This design was run with a modified .lib file in place of the original IHP SG13G2 PDK's. Gate delays, capacitances and power were changed (see the excerpt below), so these are not the results of the original IHP SG13G2. The PDK's .lef, .gds and wire RC files are unchanged.

### src/rtl/postfix_evaluator_if.sv
// Token handshake between the infix-to-postfix converter (master) and the
// postfix evaluator (slave).
interface postfix_evaluator_if #(
  parameter int unsigned N = 8
);
  logic         tok_valid;
  logic         tok_is_op;
  logic [N-1:0] tok_data;
  logic         tok_ready;

  modport master (output tok_valid, output tok_is_op, output tok_data, input tok_ready);
  modport slave  (input tok_valid, input tok_is_op, input tok_data, output tok_ready);
endinterface

### src/rtl/postfix_evaluator.sv
// Postfix expression evaluator: operand stack plus a 4-state control FSM,
// emitting one N-bit result (or an error pulse) per '$'-terminated expression.
module postfix_evaluator #(
  parameter int unsigned N     = 8,
  parameter int unsigned DEPTH = 16
) (
  input  logic                   CLK,
  input  logic                   RESET_N,
  postfix_evaluator_if.slave     tok,
  output logic [N-1:0]           result,
  output logic                   result_valid,
  output logic                   error,
  output logic [$clog2(DEPTH):0] depth
);

  localparam int unsigned AW = $clog2(DEPTH);
  localparam int unsigned SW = AW + 1;

  localparam logic [N-1:0] OP_ADD = N'(43);
  localparam logic [N-1:0] OP_SUB = N'(45);
  localparam logic [N-1:0] OP_MUL = N'(42);
  localparam logic [N-1:0] OP_END = N'(36);

  typedef enum logic [1:0] {
    RUN    = 2'd0,
    EXEC   = 2'd1,
    FINISH = 2'd2,
    DRAIN  = 2'd3
  } state_t;

  state_t        state_q, state_d;
  logic [SW-1:0] sp_q, sp_d;
  logic [N-1:0]  op_q, op_d;
  logic [N-1:0]  stack [DEPTH];

  logic          accept;
  logic          is_arith;
  logic          push;
  logic          exec_wr;
  logic          fin_ok;
  logic          fin_err;
  logic [AW-1:0] idx_a;
  logic [AW-1:0] idx_b;
  logic [N-1:0]  opnd_a;
  logic [N-1:0]  opnd_b;
  logic [N-1:0]  alu_out;

  assign tok.tok_ready = RESET_N && ((state_q == RUN) || (state_q == DRAIN));
  assign accept        = tok.tok_valid && tok.tok_ready;
  assign is_arith      = (tok.tok_data == OP_ADD) || (tok.tok_data == OP_SUB) ||
                         (tok.tok_data == OP_MUL);
  assign depth         = sp_q;

  assign idx_a  = AW'(sp_q - SW'(2));
  assign idx_b  = AW'(sp_q - SW'(1));
  assign opnd_a = stack[idx_a];
  assign opnd_b = stack[idx_b];

  always_comb begin
    alu_out = '0;
    case (op_q)
      OP_ADD:  alu_out = opnd_a + opnd_b;
      OP_SUB:  alu_out = opnd_a - opnd_b;
      OP_MUL:  alu_out = opnd_a * opnd_b;
      default: alu_out = '0;
    endcase
  end

  // The error latch is folded into the transition into FINISH: the outcome is
  // known when '$' is accepted, so both pulses are registered there and land
  // in the FINISH cycle together with the updated result.
  always_comb begin
    state_d = state_q;
    sp_d    = sp_q;
    op_d    = op_q;
    push    = 1'b0;
    exec_wr = 1'b0;
    fin_ok  = 1'b0;
    fin_err = 1'b0;
    case (state_q)
      RUN: begin
        if (accept) begin
          if (!tok.tok_is_op) begin
            if (sp_q < SW'(DEPTH)) begin
              push = 1'b1;
              sp_d = sp_q + SW'(1);
            end else begin
              state_d = DRAIN;
            end
          end else if (is_arith) begin
            if (sp_q >= SW'(2)) begin
              op_d    = tok.tok_data;
              state_d = EXEC;
            end else begin
              state_d = DRAIN;
            end
          end else if (tok.tok_data == OP_END) begin
            state_d = FINISH;
            if (sp_q == SW'(1)) fin_ok  = 1'b1;
            else                fin_err = 1'b1;
          end else begin
            state_d = DRAIN;
          end
        end
      end
      EXEC: begin
        exec_wr = 1'b1;
        sp_d    = sp_q - SW'(1);
        state_d = RUN;
      end
      FINISH: begin
        sp_d    = '0;
        state_d = RUN;
      end
      DRAIN: begin
        if (accept && tok.tok_is_op && (tok.tok_data == OP_END)) begin
          fin_err = 1'b1;
          state_d = FINISH;
        end
      end
      default: state_d = RUN;
    endcase
  end

  always_ff @(posedge CLK or negedge RESET_N) begin
    if (!RESET_N) begin
      state_q      <= RUN;
      sp_q         <= '0;
      op_q         <= '0;
      result       <= '0;
      result_valid <= 1'b0;
      error        <= 1'b0;
    end else begin
      state_q      <= state_d;
      sp_q         <= sp_d;
      op_q         <= op_d;
      result_valid <= fin_ok;
      error        <= fin_err;
      if (fin_ok) result <= stack[0];
    end
  end

  // Stack storage carries no reset; its contents are don't-care after reset.
  always_ff @(posedge CLK) begin
    if (push) begin
      stack[sp_q[AW-1:0]] <= tok.tok_data;
    end else if (exec_wr) begin
      stack[idx_a] <= alu_out;
    end
  end

endmodule

### src/flat_wrapper.sv
// flat-port wrapper written by rule: the top's interface ports become plain ports
module postfix_evaluator_flat 
#(
  parameter int unsigned N     = 8,
  parameter int unsigned DEPTH = 16
)
  (CLK, RESET_N, result, result_valid, error, depth, tok_tok_valid, tok_tok_is_op, tok_tok_data, tok_tok_ready);
  postfix_evaluator_if #(.N(N)) tok_i ();
  input  logic CLK;
  input  logic RESET_N;
  output logic [N-1:0] result;
  output logic result_valid;
  output logic error;
  output logic [$clog2(DEPTH):0] depth;
  input wire logic [$bits(tok_i.tok_valid)-1:0] tok_tok_valid;
  input wire logic [$bits(tok_i.tok_is_op)-1:0] tok_tok_is_op;
  input wire logic [$bits(tok_i.tok_data)-1:0] tok_tok_data;
  output wire logic [$bits(tok_i.tok_ready)-1:0] tok_tok_ready;
  assign tok_i.tok_valid = tok_tok_valid;
  assign tok_i.tok_is_op = tok_tok_is_op;
  assign tok_i.tok_data = tok_tok_data;
  assign tok_tok_ready = tok_i.tok_ready;
  postfix_evaluator #(.N(N), .DEPTH(DEPTH)) u_core (.CLK(CLK), .RESET_N(RESET_N), .tok(tok_i), .result(result), .result_valid(result_valid), .error(error), .depth(depth));
endmodule
### config.mk
export PLATFORM = ihp-sg13g2
export DESIGN_NAME = postfix_evaluator_flat
export DESIGN_NICKNAME = d
export VERILOG_FILES = /design/src/rtl/postfix_evaluator_if.sv /design/src/rtl/postfix_evaluator.sv /design/src/flat_wrapper.sv
export SDC_FILE = /design/constraint.sdc
export NUM_CORES = 1
export LEC_CHECK = 0
export ABC_AREA = 0
export BUFFER_PORTS_ARGS = -buffer_cell sg13g2_buf_2
export CORE_ASPECT_RATIO = 0.5
export CORE_MARGIN = 22
export CORE_UTILIZATION = 45
export DETAILED_ROUTE_END_ITERATION = 10
export HOLD_SLACK_MARGIN = 0.06
export LIB_FILES = /design/modified/sg13g2_stdcell_typ_1p20V_25C.lib
export PLACE_DENSITY_LB_ADDON = 0.1
export SYNTH_ARGS = -nofsm -noshare
export SYNTH_HDL_FRONTEND = slang
export SYNTH_SLANG_ARGS = --single-unit
### constraint.sdc
create_clock -name CLK -period 4.4 [get_ports CLK]
set_input_delay 0 -clock CLK [delete_from_list [all_inputs] [get_ports CLK]]
set_output_delay 0 -clock CLK [all_outputs]
set_load 0.005 [all_outputs]
### ihp-sg13g2_excerpts/config.mk
# Excerpt of ihp-sg13g2/config.mk
# The design's config.mk overrides what is set with ?=.
export DONT_USE_CELLS += \
sg13g2_lgcp_1 \
sg13g2_sighold \
sg13g2_slgcp_1 \
sg13g2_dfrbp_2
export IO_PLACER_V ?= Metal2
export IO_PLACER_H ?= Metal3
export MIN_ROUTING_LAYER    ?= Metal2
export MAX_ROUTING_LAYER    ?= Metal5
### ihp-sg13g2_excerpts/tech.lef
# Excerpt of ihp-sg13g2/lef/sg13g2_tech.lef
LAYER Metal2
  TYPE ROUTING ;
  DIRECTION VERTICAL ;
  PITCH 0.48 ;
  WIDTH 0.20 ;
END Metal2
LAYER Metal3
  TYPE ROUTING ;
  DIRECTION HORIZONTAL ;
  PITCH 0.42 ;
  WIDTH 0.20 ;
END Metal3
LAYER Metal4
  TYPE ROUTING ;
  DIRECTION VERTICAL ;
  PITCH 0.48 ;
  WIDTH 0.20 ;
END Metal4
LAYER Metal5
  TYPE ROUTING ;
  DIRECTION HORIZONTAL ;
  PITCH 0.42 ;
  WIDTH 0.20 ;
END Metal5
# Excerpt of ihp-sg13g2/lef/sg13g2_stdcell.lef
SITE CoreSite
  CLASS CORE ;
  SIZE 0.48 BY 3.78 ;
END CoreSite
### ihp-sg13g2_excerpts/setRC.tcl
# Excerpt of ihp-sg13g2/setRC.tcl
# kohm/um and pF/um, for estimates until the routed wires are extracted.
set_layer_rc -layer Metal2 -resistance 2.53519E-03 -capacitance 1.69121E-04
set_layer_rc -layer Metal3 -resistance 1.54329E-03 -capacitance 1.82832E-04
set_layer_rc -layer Metal4 -resistance 6.31424E-04 -capacitance 1.66454E-04
set_layer_rc -layer Metal5 -resistance 6.84051E-04 -capacitance 8.57431E-05
set_wire_rc -signal -resistance 2.07259E-03 -capacitance 1.73072E-04
set_wire_rc -clock -resistance 2.48603E-03 -capacitance 1.44812E-04
### ihp-sg13g2_excerpts/modified/cells.lib
/* modified .lib (not the original values) */
/* Excerpt of the modified library that the flow read. It holds, for a selection of cell families,
   the type with the most total area after synthesis (run 1). It also covers part of the worst setup
   path after synthesis (run 1). Delay tables are given for some arcs of that path, cut to the rows
   and columns near its slews and loads. Of an arc's conditions, only those that set its delay on
   the path are kept. Further tables are examples, with their first few index points only.
   Everything else is left out. */
/* /design/modified/sg13g2_stdcell_typ_1p20V_25C.lib (modified) */
library (sg13g2_stdcell_typ_1p20V_25C) {
  delay_model : table_lookup;
  capacitive_load_unit (1,pf);
  leakage_power_unit : "1pW";
  time_unit : "1ns";
  voltage_unit : "1V";
  input_threshold_pct_fall : 50;
  input_threshold_pct_rise : 50;
  nom_voltage : 1.2;
  output_threshold_pct_fall : 50;
  output_threshold_pct_rise : 50;
  slew_lower_threshold_pct_fall : 20;
  slew_lower_threshold_pct_rise : 20;
  slew_upper_threshold_pct_fall : 80;
  slew_upper_threshold_pct_rise : 80;
  power_lut_template (POWER_7x7ds1) {
    variable_1 : input_transition_time;
    variable_2 : total_output_net_capacitance;
  }
  lu_table_template (TIMING_DELAY_7x7ds1) {
    variable_1 : input_net_transition;
    variable_2 : total_output_net_capacitance;
  }
  power_lut_template (passive_POWER_7x1ds1) {
    variable_1 : input_transition_time;
  }
  cell (sg13g2_a21oi_1) {
    area : 9.072;
    cell_leakage_power : 188.887;
    pin (Y) {
      direction : "output";
      function : "!((A1*A2)+B1)";
    }
    pin (A1) {
      direction : "input";
      capacitance : 0.00226044;
    }
    pin (A2) {
      direction : "input";
      capacitance : 0.00228712;
    }
    pin (B1) {
      direction : "input";
      capacitance : 0.00215872;
    }
  }
  cell (sg13g2_a221oi_1) {
    area : 14.5152;
    pin (Y) {
      direction : "output";
      function : "!((A1*A2)+(B1*B2)+C1)";
      timing () {
        related_pin : "B2";
        timing_sense : negative_unate;
        timing_type : combinational;
        when : "(A1 * !A2 * B1 * !C1)";
        cell_rise (TIMING_DELAY_7x7ds1) {
          index_1 ("0.0186, 0.0966");
          index_2 ("0.001, 0.0234");
          values ( \
            "0.113776, 0.325314", \
            "0.144443, 0.357845" \
          );
        }
      }
    }
    pin (A1) {
      direction : "input";
      capacitance : 0.00222491;
    }
    pin (A2) {
      direction : "input";
      capacitance : 0.00225185;
    }
    pin (B1) {
      direction : "input";
      capacitance : 0.0021934;
    }
    pin (B2) {
      direction : "input";
      capacitance : 0.00226544;
    }
    pin (C1) {
      direction : "input";
      capacitance : 0.00214193;
    }
  }
  cell (sg13g2_and2_1) {
    area : 9.072;
    cell_leakage_power : 211.919;
    pin (X) {
      direction : "output";
      function : "(A*B)";
    }
    pin (A) {
      direction : "input";
      capacitance : 0.00256799;
    }
    pin (B) {
      direction : "input";
      capacitance : 0.00256148;
    }
  }
  cell (sg13g2_and4_1) {
    area : 14.5152;
    pin (X) {
      direction : "output";
      function : "(A*B*C*D)";
      timing () {
        related_pin : "C";
        timing_sense : positive_unate;
        timing_type : combinational;
        cell_rise (TIMING_DELAY_7x7ds1) {
          index_1 ("0.0966, 0.174");
          index_2 ("0.001, 0.0234, 0.039");
          values ( \
            "0.236138, 0.356384, 0.421816", \
            "0.267208, 0.389107, 0.454716" \
          );
        }
      }
    }
    pin (A) {
      direction : "input";
      capacitance : 0.00239347;
    }
    pin (B) {
      direction : "input";
      capacitance : 0.00252075;
    }
    pin (C) {
      direction : "input";
      capacitance : 0.0025161;
    }
    pin (D) {
      direction : "input";
      capacitance : 0.00252414;
    }
  }
  cell (sg13g2_buf_1) {
    area : 7.2576;
    cell_leakage_power : 127.968;
    pin (X) {
      direction : "output";
      function : "A";
    }
    pin (A) {
      direction : "input";
      capacitance : 0.00203705;
    }
  }
  cell (sg13g2_buf_4) {
    area : 14.5152;
    pin (X) {
      direction : "output";
      function : "A";
      timing () {
        related_pin : "A";
        timing_sense : positive_unate;
        timing_type : combinational;
        cell_rise (TIMING_DELAY_7x7ds1) {
          index_1 ("0.0186, 0.0966");
          index_2 ("0.001, 0.0936, 0.156");
          values ( \
            "0.11338, 0.234355, 0.30479", \
            "0.180099, 0.302966, 0.373035" \
          );
        }
      }
    }
    pin (A) {
      direction : "input";
      capacitance : 0.00333193;
    }
  }
  cell (sg13g2_dfrbpq_1) {
    area : 48.9888;
    cell_leakage_power : 663.671;
    pin (Q) {
      direction : "output";
      function : "IQ";
      timing () {
        related_pin : "CLK";
        timing_sense : non_unate;
        timing_type : rising_edge;
        cell_rise (TIMING_DELAY_7x7ds1) {
          index_1 ("0.0186, 0.0966, 0.174");
          index_2 ("0.001, 0.0234");
          values ( \
            "0.231342, 0.327903", \
            "0.286947, 0.384359", \
            "0.324937, 0.42217" \
          );
        }
      }
    }
    pin (CLK) {
      direction : "input";
      capacitance : 0.00210496;
      internal_power () {
        rise_power (passive_POWER_7x1ds1) {
          index_1 ("0.0186, 0.0966");
          values ( \
            "0.0111573, 0.0107671" \
          );
        }
      }
    }
    pin (D) {
      direction : "input";
      capacitance : 0.00107891;
    }
    pin (RESET_B) {
      direction : "input";
      capacitance : 0.00386586;
    }
    ff (IQ,IQN) {
      clear : "RESET_B'";
      clocked_on : "CLK";
      next_state : "D";
    }
  }
  cell (sg13g2_inv_1) {
    area : 5.4432;
    cell_leakage_power : 86.3144;
    pin (Y) {
      direction : "output";
      function : "!(A)";
      timing () {
        related_pin : "A";
        timing_sense : negative_unate;
        timing_type : combinational;
        cell_rise (TIMING_DELAY_7x7ds1) {
          index_1 ("0.0186, 0.0966, 0.174");
          index_2 ("0.001, 0.0234, 0.039");
          values ( \
            "0.0248833, 0.102725, 0.155046", \
            "0.0481984, 0.154129, 0.208534", \
            "0.0598458, 0.194846, 0.255597" \
          );
        }
      }
    }
    pin (A) {
      direction : "input";
      capacitance : 0.00200722;
    }
  }
  cell (sg13g2_mux2_1) {
    area : 18.144;
    cell_leakage_power : 280.826;
    pin (X) {
      direction : "output";
      function : "(!S*A0)+(S*A1)";
      internal_power () {
        related_pin : "S";
        rise_power (POWER_7x7ds1) {
          index_1 ("0.0186, 0.0966");
          index_2 ("0.001, 0.0234");
          values ( \
            "0.0114367, 0.0119163", \
            "0.0113216, 0.0117769" \
          );
        }
      }
    }
    pin (A0) {
      direction : "input";
      capacitance : 0.00189077;
    }
    pin (A1) {
      direction : "input";
      capacitance : 0.00196153;
    }
    pin (S) {
      direction : "input";
      capacitance : 0.00343421;
    }
  }
  cell (sg13g2_mux4_1) {
    area : 38.1024;
    pin (X) {
      direction : "output";
      function : "(A0*(!S0*!S1))+(A1*(S0*!S1))+(A2*(!S0*S1))+(A3*(S0*S1))";
      timing () {
        related_pin : "S0";
        timing_sense : negative_unate;
        timing_type : combinational;
        when : "(A2 * !A3 * S1)";
        cell_fall (TIMING_DELAY_7x7ds1) {
          index_1 ("0.0186, 0.0966");
          index_2 ("0.001, 0.0234");
          values ( \
            "0.210422, 0.297841", \
            "0.253182, 0.340449" \
          );
        }
      }
    }
    pin (A0) {
      direction : "input";
      capacitance : 0.00189203;
    }
    pin (A1) {
      direction : "input";
      capacitance : 0.00187662;
    }
    pin (A2) {
      direction : "input";
      capacitance : 0.00189111;
    }
    pin (A3) {
      direction : "input";
      capacitance : 0.00193311;
    }
    pin (S0) {
      direction : "input";
      capacitance : 0.00560917;
    }
    pin (S1) {
      direction : "input";
      capacitance : 0.00341227;
    }
  }
  cell (sg13g2_nand2_1) {
    area : 7.2576;
    cell_leakage_power : 125.931;
    pin (Y) {
      direction : "output";
      function : "!(A*B)";
      timing () {
        related_pin : "A";
        timing_sense : negative_unate;
        timing_type : combinational;
        cell_rise (TIMING_DELAY_7x7ds1) {
          index_1 ("0.0186, 0.0966, 0.174");
          index_2 ("0.001, 0.0234");
          values ( \
            "0.0347585, 0.132896", \
            "0.0668696, 0.198155", \
            "0.0828943, 0.249861" \
          );
        }
      }
    }
    pin (A) {
      direction : "input";
      capacitance : 0.00239532;
    }
    pin (B) {
      direction : "input";
      capacitance : 0.00247184;
    }
  }
  cell (sg13g2_nor2_1) {
    area : 7.2576;
    cell_leakage_power : 91.2159;
    pin (Y) {
      direction : "output";
      function : "!(A+B)";
    }
    pin (A) {
      direction : "input";
      capacitance : 0.00240214;
    }
    pin (B) {
      direction : "input";
      capacitance : 0.00230606;
    }
  }
  cell (sg13g2_nor3_1) {
    area : 9.072;
    pin (Y) {
      direction : "output";
      function : "!(A+B+C)";
      timing () {
        related_pin : "B";
        timing_sense : negative_unate;
        timing_type : combinational;
        cell_fall (TIMING_DELAY_7x7ds1) {
          index_1 ("0.0186, 0.0966");
          index_2 ("0.001, 0.0234");
          values ( \
            "0.0287282, 0.0806512", \
            "0.0583068, 0.129586" \
          );
        }
      }
    }
    pin (A) {
      direction : "input";
      capacitance : 0.00237867;
    }
    pin (B) {
      direction : "input";
      capacitance : 0.00238759;
    }
    pin (C) {
      direction : "input";
      capacitance : 0.00229002;
    }
  }
  cell (sg13g2_o21ai_1) {
    area : 9.072;
    cell_leakage_power : 149.435;
    pin (Y) {
      direction : "output";
      function : "!((A1+A2)*B1)";
      timing () {
        related_pin : "A1";
        timing_sense : negative_unate;
        timing_type : combinational;
        cell_rise (TIMING_DELAY_7x7ds1) {
          index_1 ("0.0186, 0.0966");
          index_2 ("0.001, 0.0234");
          values ( \
            "0.0795414, 0.266116", \
            "0.113464, 0.304678" \
          );
        }
      }
      internal_power () {
        related_pin : "B1";
        rise_power (POWER_7x7ds1) {
          index_1 ("0.0186, 0.0966, 0.174");
          index_2 ("0.001, 0.0234, 0.039");
          values ( \
            "0.00212315, 0.002767, 0.00275744", \
            "0.00193088, 0.00247109, 0.00251995", \
            "0.00211677, 0.00228974, 0.00246069" \
          );
        }
      }
    }
    pin (A1) {
      direction : "input";
      capacitance : 0.00273096;
    }
    pin (A2) {
      direction : "input";
      capacitance : 0.00270589;
    }
    pin (B1) {
      direction : "input";
      capacitance : 0.0025998;
    }
  }
  cell (sg13g2_or2_1) {
    area : 9.072;
    cell_leakage_power : 112.597;
    pin (X) {
      direction : "output";
      function : "(A+B)";
      timing () {
        related_pin : "A";
        timing_sense : positive_unate;
        timing_type : combinational;
        cell_rise (TIMING_DELAY_7x7ds1) {
          index_1 ("0.0186, 0.0966");
          index_2 ("0.001, 0.0234, 0.039");
          values ( \
            "0.06764, 0.146809, 0.198929", \
            "0.112236, 0.192034, 0.244217" \
          );
        }
      }
    }
    pin (A) {
      direction : "input";
      capacitance : 0.00241938;
    }
    pin (B) {
      direction : "input";
      capacitance : 0.00225118;
    }
  }
  cell (sg13g2_tiehi) {
    area : 7.2576;
    cell_leakage_power : 78.9699;
    pin (L_HI) {
      direction : "output";
      function : "1";
    }
  }
  cell (sg13g2_xnor2_1) {
    area : 14.5152;
    cell_leakage_power : 317.47;
    pin (Y) {
      direction : "output";
      function : "!(A^B)";
      timing () {
        related_pin : "A";
        timing_sense : positive_unate;
        timing_type : combinational;
        when : "B";
        cell_rise (TIMING_DELAY_7x7ds1) {
          index_1 ("0.0966, 0.174, 0.3294");
          index_2 ("0.001, 0.0234");
          values ( \
            "0.172491, 0.286969", \
            "0.207674, 0.323997", \
            "0.258527, 0.378525" \
          );
        }
      }
      timing () {
        related_pin : "A";
        timing_sense : non_unate;
        timing_type : combinational;
        cell_rise (TIMING_DELAY_7x7ds1) {
          index_1 ("0.0966, 0.174");
          index_2 ("0.001, 0.0234");
          values ( \
            "0.136017, 0.362848", \
            "0.164418, 0.408969" \
          );
        }
      }
    }
    pin (A) {
      direction : "input";
      capacitance : 0.00550935;
    }
    pin (B) {
      direction : "input";
      capacitance : 0.00498654;
    }
  }
}
(results with the modified .lib)
* After elaboration in Yosys (flattened, before gate mapping)
Memories as Yosys holds them, arrays and structs flattened. A register that Yosys moved wholly into a read port is not among the register bits. Index checks and enable logic that the tools add are counted. W data, S select, Z words.
Storage, ports and cells: memory bits (read-only) 0, bits in latches 0, output and inout port bits 16, bits of input ports 12, bits in writable memories 128, register bits 17, memories kept 1
Memory list:
- u_core.stack | words 16, bits a word 8, read ports 3, clocked after memory_dff 1, write ports 1, RTL line postfix_evaluator.sv:34 | logic [N-1:0] stack [DEPTH];
Operators by class: bitwise logic cells 0, multiply operators 1, multiplexer cells 39, add/sub/neg operators 5, shifts and indexed selects 0, magnitude comparators 2, divide/modulo/power cells 0, reduce and logical (&&, ||, !) cells 15, equality and inequality tests 16
Operators by type and width (count):
- $eq A8 B6 Y1 const B | 7
- $mux W1 | 24
- $pmux W8 S3 | 1
- $mux W5 | 3
- $pmux W5 S3 | 1
- $mux W2 | 6
- $add A8 B8 Y8 | 1
- $mul A8 B8 Y8 | 1
- $mux W8 | 1
- $reduce_or A8 Y1 | 1
- $sub A8 B8 Y8 | 1
- $ne A2 B2 Y1 const B | 3
- $pmux W2 S3 | 1
- $add A5 B1 Y5 const B | 1
- $eq A5 B1 Y1 const B | 1
- $ge A5 B2 Y1 const B | 1
- $lt A5 B5 Y1 const B | 1
- $reduce_and A5 Y1 | 1
- $sub A5 B1 Y5 const B | 1
- $eq A2 B2 Y1 const B | 2
- $logic_and A1 B1 Y1 | 4
- $mux W4 | 1
- $reduce_and A4 Y1 | 1
- $sub A4 B2 Y4 const B | 1
- other kinds (10) | 12

* Logic depth before layout (Yosys ltp)
Gate-level depths: netlist (run 1).
depth in word-level cells 10, mapped depth 22

* Least setup slack after synthesis (run 1)
Ideal clock, no wire load.
path kind flip-flop to flip-flop, start register u_core.sp_q[1] (netlist: u_core.depth[1]), end memory u_core.stack[14][7], path slack 212 ps, cell stages (with the launch flop) 20, period minus slack after synthesis 4188 ps, data required time 4202 ps, data arrival time 3990 ps, buffers on the path 7, cell sequence dfrbpq_1 buf_8 buf_8 buf_4 buf_4 mux4_1 mux4_1 buf_4 nand2_1 xnor2_1 xnor2_1 xor2_1 xor2_1 o21ai_1 a221oi_1 and4_1 nor3_1 buf_4 buf_2 o21ai_1
On the way: longest elaborated chain between the ends 9
RTL lines:
- start, declared | RTL line postfix_evaluator.sv:32 | logic [SW-1:0] sp_q, sp_d;
- start signal, assigned | RTL line postfix_evaluator.sv:135 | sp_q <= sp_d;
- branches (longest 9 deep; another with $mem_v2 Z16 W8)
- end, declared | RTL line postfix_evaluator.sv:34
Several ways; the timed one is not identified.

* Worst setup path after layout (run 1)
start register u_core.sp_q[2] (netlist: u_core.depth[2]), end memory u_core.stack[1][6]
Same word-level chain as after synthesis.

* The excerpt's cells in the synthesized netlist (run 1)
Cells by type:
- dfrbpq_1 | count 153, area of all instances 7495.3 µm²
- mux2_1 | count 114, area of all instances 2068.4 µm²
- mux4_1 | count 54, area of all instances 2057.5 µm²
- o21ai_1 | count 99, area of all instances 898.1 µm²
- xnor2_1 | count 57, area of all instances 827.4 µm²
- nand2_1 | count 95, area of all instances 689.5 µm²
- nor2_1 | count 75, area of all instances 544.3 µm²
- a21oi_1 | count 55, area of all instances 499.0 µm²
- buf_1 | count 62, area of all instances 450.0 µm²
- a221oi_1 | count 28, area of all instances 406.4 µm²
- and2_1 | count 29, area of all instances 263.1 µm²
- buf_4 | count 14, area of all instances 203.2 µm²
- inv_1 | count 34, area of all instances 185.1 µm²
- nor3_1 | count 13, area of all instances 117.9 µm²
- or2_1 | count 12, area of all instances 108.9 µm²
- and4_1 | count 2, area of all instances 29.0 µm²
- tiehi | count 1, area of all instances 7.3 µm²
- other types (21) | count 197, area of all instances 2189.3 µm²
- all cells | count 1094, area of all instances 19039.7 µm²

* Cell delays on the worst setup path before layout (run 1)
Ideal clock, no wire load.
Launch: path kind flip-flop to flip-flop, clock arrival at the launching flip-flop 0.0000 ns
Arc by arc:
- dfrbpq_1 | pins CLK to Q, transitions rise to rise, slew at the input 0.0000 ns, load capacitance 0.0128 pF, arc delay 0.2690 ns, output arrival 0.2690 ns
- buf_8 | pins A to X, transitions rise to rise, slew at the input 0.0926 ns, load capacitance 0.0271 pF, arc delay 0.1634 ns, output arrival 0.4324 ns
- buf_8 | pins A to X, transitions rise to rise, slew at the input 0.0484 ns, load capacitance 0.0360 pF, arc delay 0.1345 ns, output arrival 0.5669 ns
- buf_4 | pins A to X, transitions rise to rise, slew at the input 0.0520 ns, load capacitance 0.0324 pF, arc delay 0.1832 ns, output arrival 0.7501 ns
- buf_4 | pins A to X, transitions rise to rise, slew at the input 0.0799 ns, load capacitance 0.0385 pF, arc delay 0.2154 ns, output arrival 0.9655 ns
- mux4_1 | pins S0 to X, transitions rise to fall, slew at the input 0.0904 ns, load capacitance 0.0019 pF, arc delay 0.2531 ns, output arrival 1.2186 ns
- mux4_1 | pins A2 to X, transitions fall to fall, slew at the input 0.0380 ns, load capacitance 0.0052 pF, arc delay 0.2083 ns, output arrival 1.4269 ns
- buf_4 | pins A to X, transitions fall to fall, slew at the input 0.0488 ns, load capacitance 0.0265 pF, arc delay 0.1515 ns, output arrival 1.5784 ns
- nand2_1 | pins A to Y, transitions fall to rise, slew at the input 0.0573 ns, load capacitance 0.0187 pF, arc delay 0.1413 ns, output arrival 1.7197 ns
- xnor2_1 | pins A to Y, transitions rise to rise, slew at the input 0.1497 ns, load capacitance 0.0055 pF, arc delay 0.2201 ns, output arrival 1.9398 ns
- xnor2_1 | pins A to Y, transitions rise to rise, slew at the input 0.1543 ns, load capacitance 0.0105 pF, arc delay 0.2589 ns, output arrival 2.1987 ns
- xor2_1 | pins A to X, transitions rise to rise, slew at the input 0.2219 ns, load capacitance 0.0155 pF, arc delay 0.3828 ns, output arrival 2.5816 ns
- xor2_1 | pins A to X, transitions rise to rise, slew at the input 0.2814 ns, load capacitance 0.0107 pF, arc delay 0.3588 ns, output arrival 2.9403 ns
- o21ai_1 | pins A1 to Y, transitions rise to fall, slew at the input 0.2308 ns, load capacitance 0.0046 pF, arc delay 0.1407 ns, output arrival 3.0810 ns
- a221oi_1 | pins B2 to Y, transitions fall to rise, slew at the input 0.0853 ns, load capacitance 0.0048 pF, arc delay 0.1766 ns, output arrival 3.2576 ns
- and4_1 | pins C to X, transitions rise to rise, slew at the input 0.1402 ns, load capacitance 0.0024 pF, arc delay 0.2611 ns, output arrival 3.5187 ns
- nor3_1 | pins B to Y, transitions rise to fall, slew at the input 0.0543 ns, load capacitance 0.0032 pF, arc delay 0.0482 ns, output arrival 3.5669 ns
- buf_4 | pins A to X, transitions fall to fall, slew at the input 0.0451 ns, load capacitance 0.0182 pF, arc delay 0.1395 ns, output arrival 3.7064 ns
- buf_2 | pins A to X, transitions fall to fall, slew at the input 0.0476 ns, load capacitance 0.0266 pF, arc delay 0.1747 ns, output arrival 3.8810 ns
- o21ai_1 | pins A1 to Y, transitions fall to rise, slew at the input 0.0853 ns, load capacitance 0.0011 pF, arc delay 0.1092 ns, output arrival 3.9902 ns
At the end point: data arrival time 3.9902 ns, data required time 4.2025 ns, path slack 0.2123 ns

(results with the modified .lib)
==> results.md, run 1 <==
GRT:
- The number of global-route vias before repair is 9632.
- The number of antenna violations at the first check in global routing is 0.
- For this run, the total global-route usage over all layers was measured as 0.09712.
- Entering global routing, the biggest net connects 17 pins.
- The total overflow reported by the global router is 0.
- The first global-routing pass estimated roughly 70000 um of wire.

Synth:
- The leading area contributor after synthesis is dfrbpq_1.
- For this run, the number of Yosys warnings is 1.
- The share of the synthesized area in the top cell type is 0.3937.
- By count the netlist is led by dfrbpq_1 (153), mux2_1 (114), o21ai_1 (99).
- The flop and latch count out of synthesis is around 150.
- The cell count after synthesis is between 1000 and 1500.
- The part of the Yosys area used for sequential elements is 0.3937.
- By area the synthesized netlist is led by dfrbpq_1 (39%), mux2_1 (11%), mux4_1 (11%), o21ai_1 (4.7%), xnor2_1 (4.3%).
- The cell with the most instances after synthesis is dfrbpq_1.
- The most used flip-flop cell after synthesis is dfrbpq_1.
- The area of the mapped netlist is roughly 19000 um^2.
- A synthesized cell averages approximately 17 um^2.
- The netlist uses 38 different library cells.

Critical path:
- By startpoint and endpoint, the worst setup path is classified as register to register.
- The kind of end point of the critical path is a register.
- The stage delay of the slowest cell on the critical path is approximately 0.38 ns.
- Along the worst path, the maximum fanout reaches 8.
- STA classifies the critical path startpoint as a register.
- Counting stages on the worst path, the most repeated cell is xnor2_1.
- The family with the most delay on the worst path is XOR/XNOR gates.
- The cell with the largest stage delay on the worst path is dfrbpq_2.
- The worst path arrival time is 5.05 ns.
- The critical path required time is 4.67 ns.
- The worst path buffer plus inverter count is 5.
- The signal on the critical path passes through buf_8, nor3_2, xnor2_1, buf_4, mux4_1, buf_2, nand2_2, xnor2_1, xnor2_1, xor2_1, xor2_1, o21ai_1, nand2b_1, xnor2_1, buf_2, nand2_2, buf_1, a221oi_1.

Route:
- After detailed routing, the average wire length per cell comes to approximately 31 um.
- The final layout contains routed wiring with a total length of ~47000 um.
- The total via count in the routed design is ~9200.
- The detail route stage leaves a number of antenna-violating nets equal to 0.
- The first-pass iteration count of the detailed router is 5.
- The post-detailed-route via-to-cell ratio is 6.149.
- The violation count after the first detailed-route iteration is roughly 530.
- After detailed routing, the number of remaining DRC violations is 0.

Floorplanning:
- The initial utilization of the core area, before any placement, comes to 0.4565.
- The total die area is 63450 um^2.
- For this design the top-level I/O count stands at 28.
- The number of rows in the core area is 38.
- The number of tap cells inserted is 0.
- In this run the standard cell core region covers between 40000 and 50000 um^2.
- The width of the die is 334.9 um.
- The die is about 190 um tall.

Cells and area:
- The filler cells instantiated in the layout total 2152.
- The fraction of layout cells with a size suffix above 1 is 0.1264.
- 0 antenna diodes ended up in the layout.
- After the last flow step, the layout net total stands at between 1500 and 2000.
- The post-synthesis to final-layout area growth is 28.76%.

Clocking:
- The H-tree was split into 5 levels.
- The largest buffer count on any clock path is 3.
- The clock transition at the registers of the reported paths is ~0.04 ns.
- Buffers inserted during clock tree synthesis total just under 50.
- TritonCTS built the clock tree.
- The root buffer cell chosen for the clock tree is buf_16.
- The source-to-sink clock delay at the later pin of the worst-skew pair is roughly 0.51 ns.
- The total number of clock tree sinks is 153.

Outcome:
- The flow ran to the end, but the final reports show violations.
- The checks that failed: max-fanout violations, negative setup slack.

STA:
- The smallest clock period supported by the final layout is computed as 4.781 ns.
- The number of max-fanout violations in the final report is 1.
- The slew at the pin closest to its max-slew limit is ~0.87 ns.
- Across the routed clock network, the largest skew measured is around 0.027 ns.
- Summed over all failing endpoints, the final setup total negative slack is -8.447 ns.
- The maximum frequency from static timing analysis is around 0.21 GHz.
- Setup repair after global routing could not meet its margin everywhere.
- The final period utilization is 1.087.
- The max-slew violation count came to 0.
- In this run the tightest slew margin relative to its limit is 0.6518.
- The slack of the critical path is -0.3811 ns.
- The number of failing hold endpoints at the final stage is 0.
- Setup violations remaining at the end of the flow were counted as 44.

Worst hold path:
- The worst hold path belongs to the class input pin to register.

Place:
- At the end of routability-driven placement, the weighted congestion stood at ~0.48.
- The count of buffers from port buffering is 27.
- The wire-length estimate of the detail-placed layout is roughly 37000 um.

Flow run:
- Max-cap violations in this run came to 0.
metal layers:
layer	track usage	vias to the layer above	wire length [um]
Metal5	0	-	49
Metal4	0.001014	2	964
Metal3	0.1790	192	23370
Metal2	0.2113	4353	22570
Metal1	-	4695	-
final cells by class:
type | count | area [um^2] | area share
Sequential cell | 153 | 7499 | 0.3059
Tie cell | 128 | 929.0 | 0.03789
Clock buffer | 56 | 2286 | 0.09325
Multi-Input combinational cell | 790 | 10260 | 0.4183
Inverter | 40 | 234.1 | 0.009547
Timing Repair Buffer | 336 | 3313 | 0.1351
through the flow:
step	util	std cells	cell area, um^2	worst slack [ns]	hold WS (ns)
3_3_place_gp	0.5101	1389	21280	-0.3379	0.2905
6_report	0.5877	1503	24520	-0.3811	0.1673
2_1_floorplan	-	1221	19960	0.2123	0.08953
3_5_place_dp	0.5101	1389	21280	-0.5254	0.2967
4_1_cts	0.5799	1490	24190	-0.2611	0.1643
5_1_grt	0.5877	1503	24520	-0.6918	0.1554
kinds of logic after synthesis:
group | Yosys count | synth area share
and+or+nand+nor | 340 | 0.1503
AOI/OAI and AO/OA | 211 | 0.1126
muxes | 168 | 0.2167
DFF | 153 | 0.3937
buffers and inverters | 150 | 0.07223
xor gates and xnor gates | 71 | 0.05413
other | 1 | 0.0003812
worst register-to-register path: cells and delay by family, from the launching register on:
family	cells	stage delay, ns
DFF	1	0.38
muxes	1	0.39
xor gates and xnor gates	6	1.64
buffers and inverters	5	1.22
and+or+nand+nor	4	0.58
AOI/OAI and AO/OA	2	0.36
sequential cells by signal (all words and copies together), names as in the netlist:
name	count
u_core.stack	128
u_core.result_valid	1
u_core.error	1
u_core.result	8
u_core.op_q	8
u_core.depth	5
u_core.state_q	2
worst paths after layout:
kind | from | endpoint | slack (ns) | cells after the start
worst max-delay path | u_core.depth[2] | u_core.stack[1][6] | -0.38 | 18
max in group asynchronous | RESET_N | u_core.result[6] | 2.90 | 4
worst max register to register | u_core.depth[2] | u_core.stack[1][6] | -0.38 | 18
worst min-delay path | tok_tok_data[5] | u_core.stack[2][5] | 0.17 | 5
min in group asynchronous | RESET_N | u_core.state_q[0] | 0.45 | 2
worst min register to register | u_core.op_q[6] | u_core.op_q[6] | 0.41 | 1
layout by cell type, fill, tap and decap left out, types with 14 or more instances in the layout:
master and count:
a22oi_1 17, mux2_1 114, buf_16 51, nand2_1 87, xor2_1 14, inv_1 33
buf_2 66, dlygate4sd3_1 17, mux4_1 54, buf_8 32, buf_1 224, xnor2_1 57
a221oi_1 28, and2_1 27, a21oi_1 49, dfrbpq_1 151, nand3_1 34, tiehi 128
nor2_1 75, nand2b_1 42, o21ai_1 99
what timing repair did:
action,in CTS,in global routing
hold buffers,17,0
hold endpoints to repair,15,0
cloned,0,0
pin swaps,22,37
setup endpoints to repair,48,82
setup buffers,28,18
resized for setup,27,41
Power of run 1 is not shown: default switching activity piles up to over one toggle a cycle in this logic, so the estimate is an artifact.
==> run 2, diff against run 1 <==
--- a/config.mk
+++ b/config.mk
@@ -14,6 +14,7 @@
 export HOLD_SLACK_MARGIN = 0.06
 export LIB_FILES = /design/modified/sg13g2_stdcell_typ_1p20V_25C.lib
 export PLACE_DENSITY_LB_ADDON = 0.1
+export RECOVER_POWER = 50
 export SYNTH_ARGS = -nofsm -noshare
 export SYNTH_HDL_FRONTEND = slang
 export SYNTH_SLANG_ARGS = --single-unit
(results with the modified .lib)
==> results.md, run 2 (synthesized netlist as in run 1, its figures left out) <==
Outcome:
- Result of the run: finished with violations (unchanged).
- Violated checks: max-fanout violations, negative setup slack (unchanged).

Critical path:
- The highest net fanout along the worst path is 8 (unchanged).
- The flop-to-flop setup slack is -0.36 ns (was -0.38 ns).
- The kind of end point of the critical path is a register (unchanged).
- The number of cell instances on the worst register-to-register path is 18 (unchanged).
- The kind of launch point of the worst setup path is a register (unchanged).
- The start-to-end type of the worst setup path is register to register (unchanged).
- The critical register-to-register path startpoint was u_core.depth[2] (unchanged).
- The worst path arrival time is 5.04 ns (was 5.05 ns).
- The critical path required time came to 4.67 ns (about the same).
- The capture point of the worst reg-to-reg path is u_core.stack[1][6] (unchanged).

Route:
- The first-pass iteration count of the detailed router is 4 (was 5).
- The remaining number of nets flagged by the antenna check after routing is 0 (unchanged).
- The violation count after the first detailed-route iteration is 505 (was 527).
- The number of design rule violations left after detail routing is 0 (unchanged).
- The post-detailed-route via-to-cell ratio is 6.153 (was 6.149).
- The routed wire length per instance is 31.17 um (was 31.24 um).
- The total via count in the routed design is 9248 (was 9242).
- The overall routed net length was 46840 um (was 46960 um).

Cells and area:
- The number of nets in the final layout came to 1510 (unchanged).
- The register cell area after layout is 7499 um^2 (unchanged).
- Top library cells by usage in the layout, fill and taps aside: buf_1 (240), dfrbpq_1 (151), tiehi (128), mux2_1 (114), o21ai_1 (99) (was buf_1 (224), dfrbpq_1 (151), tiehi (128), mux2_1 (114), o21ai_1 (99)).
- The number of flip-flops in the largest register is 128 (unchanged).
- The number of antenna diodes was 0 (unchanged).
- The number of filler instances in the final layout is 2158 (was 2152).
- The fraction of layout cells with a size suffix above 1 came to 0.1158 (was 0.1264).
- The area of combinational cells with multiple inputs is 10260 um^2 (unchanged).
- The post-synthesis to final-layout area growth was 28.61% (was 28.76%).
- The most common cell after layout, fill and taps aside is buf_1 (unchanged).
- The top register by number of flip-flops is u_core.stack (unchanged).
- Registers with the most flip-flops: u_core.stack (128), u_core.op_q (8), u_core.result (8) (unchanged).

STA:
- The shortest period the worst path allows is 4.764 ns (was 4.781 ns).
- The worst hold margin is 0.1849 ns (was 0.1673 ns).
- The maximum frequency from static timing analysis is 0.2099 GHz (was 0.2092 GHz).
- The relative max-transition margin is 0.6416 (was 0.6518).
- Unrepaired setup endpoints after global routing: yes (unchanged).
- The number of failing hold endpoints at the final stage is 0 (unchanged).
- The maximum clock skew at final layout is 0.02727 ns (was 0.02735 ns).
- The number of max-fanout violations in the final report is 1 (unchanged).
- The count of endpoints failing setup in the final report is 44 (unchanged).
- The max-slew violation count was 0 (unchanged).
- The final period utilization is 1.083 (was 1.087).
- The slack of the critical path came to -0.3639 ns (was -0.3811 ns).
- The slew at the pin closest to its max-slew limit is 0.8987 ns (was 0.8731 ns).

GRT:
- The total overflow reported by the global router is 0 (unchanged).
- The wire length of the first global-routing pass is 70350 um (unchanged).
- The global-route usage over all layers is 0.09712 (unchanged).
- The largest net degree at the start of global routing is 17 (unchanged).
- The number of antenna violations at the first check in global routing is 0 (unchanged).
- The number of global-route vias before repair is 9632 (unchanged).

Clocking:
- The clock transition at the registers of the reported paths is 0.04 ns (about the same).
- The clock buffer count from CTS is 49 (unchanged).
- The CTS tree is done (unchanged).
- The total number of clock tree sinks is 153 (unchanged).
- The maximum level of the CTS H-tree came to 5 (unchanged).
- The largest buffer count on any clock path is 3 (unchanged).
- The clock root buffer is buf_16 (unchanged).
- The source-to-sink clock delay at the later pin of the worst-skew pair came to 0.51 ns (about the same).

Flow run:
- The max-cap violation count is 0 (unchanged).

Floorplanning:
- The effective utilization at floorplan is 0.4565 (unchanged).
- The width of the die is 334.9 um (unchanged).
- The height of the die is 189.5 um (unchanged).
- The core area is 41710 um^2 (unchanged).
- The total die area is 63450 um^2 (unchanged).
- The number of tap cells inserted is 0 (unchanged).
- The number of rows in the core area came to 38 (unchanged).
- The total I/O pin count is 28 (unchanged).

Place:
- The global placement routability congestion is 0.4839 (unchanged).
- The pre-CTS worst setup slack is -0.5254 ns (unchanged).
- The count of buffers from port buffering came to 27 (unchanged).
- The estimated wirelength of the detail-placed design is 36710 um (unchanged).

Worst hold path:
- The number of cells traversed by the worst hold path is 5 (unchanged).
- The worst hold path class is input pin to register (unchanged).
- The launch instance of the worst min-delay path is tok_tok_data[5] (unchanged).
- The endpoint with the worst hold slack is u_core.stack[2][5] (unchanged).
-- run 2: changes by cell type in the layout (fill, tap and decap cells not counted) --
cell   before  now
buf_2      66   50
buf_1     224  240
-- run 2: cell type report --
class                   count  area share
tie cells                 128     0.03794
clock buffers              56     0.09336
flip-flops and latches    153      0.3062
repair buffers            336      0.1341
multi-input cells         790      0.4188
inverters                  40    0.009558
-- run 2: how the worst max path moves through the flow --
stage | cells past startpoint | slack, ns | endpoint | startpoint
2_1_floorplan | 19 | 0.21 | u_core.stack[14][7] | u_core.depth[1]
3_3_place_gp | 18 | -0.34 | u_core.stack[0][6] | u_core.depth[2]
3_5_place_dp | 18 | -0.53 | u_core.stack[0][6] | u_core.depth[2]
4_1_cts | 19 | -0.26 | u_core.stack[2][6] | u_core.depth[2]
5_1_grt | 18 | -0.69 | u_core.stack[1][6] | u_core.depth[2]
6_report | 18 | -0.36 | u_core.stack[1][6] | u_core.depth[2]
-- run 2: metrics by stage --
stage / instance area (um^2) / std cells / setup TNS (ns) / utilization
after floorplan: 19960 / 1221 / 0 / -
after global placement: 21280 / 1389 / -7.782 / 0.5101
after detailed placement: 21280 / 1389 / -13.81 / 0.5101
after CTS: 24190 / 1490 / -7.301 / 0.5799
after global routing: 24490 / 1503 / -23.01 / 0.5870
final: 24490 / 1503 / -8.944 / 0.5870
-- run 2: metal layers --
layer,vias to the layer above,GRT usage,routed length (um)
Metal1,4696,-,-
Metal2,4336,0.2113,22240
Metal3,212,0.1790,23360
Metal4,4,0.001014,1209
Metal5,-,0,38
-- run 2: timing repair --
item                                   in CTS  in global routing
setup endpoints to repair                  48                 82
setup buffers                              28                 18
resized for setup                          27                 41
hold buffers                               17                  0
pin swaps                                  22                 37
endpoints found under the hold margin      15                  0
-- run 2: critical path, stage by stage, from the launching register on --
cell	delay, ns
dfrbpq_2	0.38
buf_8	0.20
nor3_2	0.10
xnor2_1	0.28
buf_4	0.33
mux4_1	0.40
buf_1	0.20
nand2_2	0.07
xnor2_1	0.19
xnor2_1	0.32
xor2_1	0.36
xor2_1	0.25
o21ai_1	0.21
nand2b_1	0.17
xnor2_1	0.26
buf_2	0.26
nand2_2	0.21
buf_1	0.21
a221oi_1	0.15
Power of run 2 is left out for the same reason.
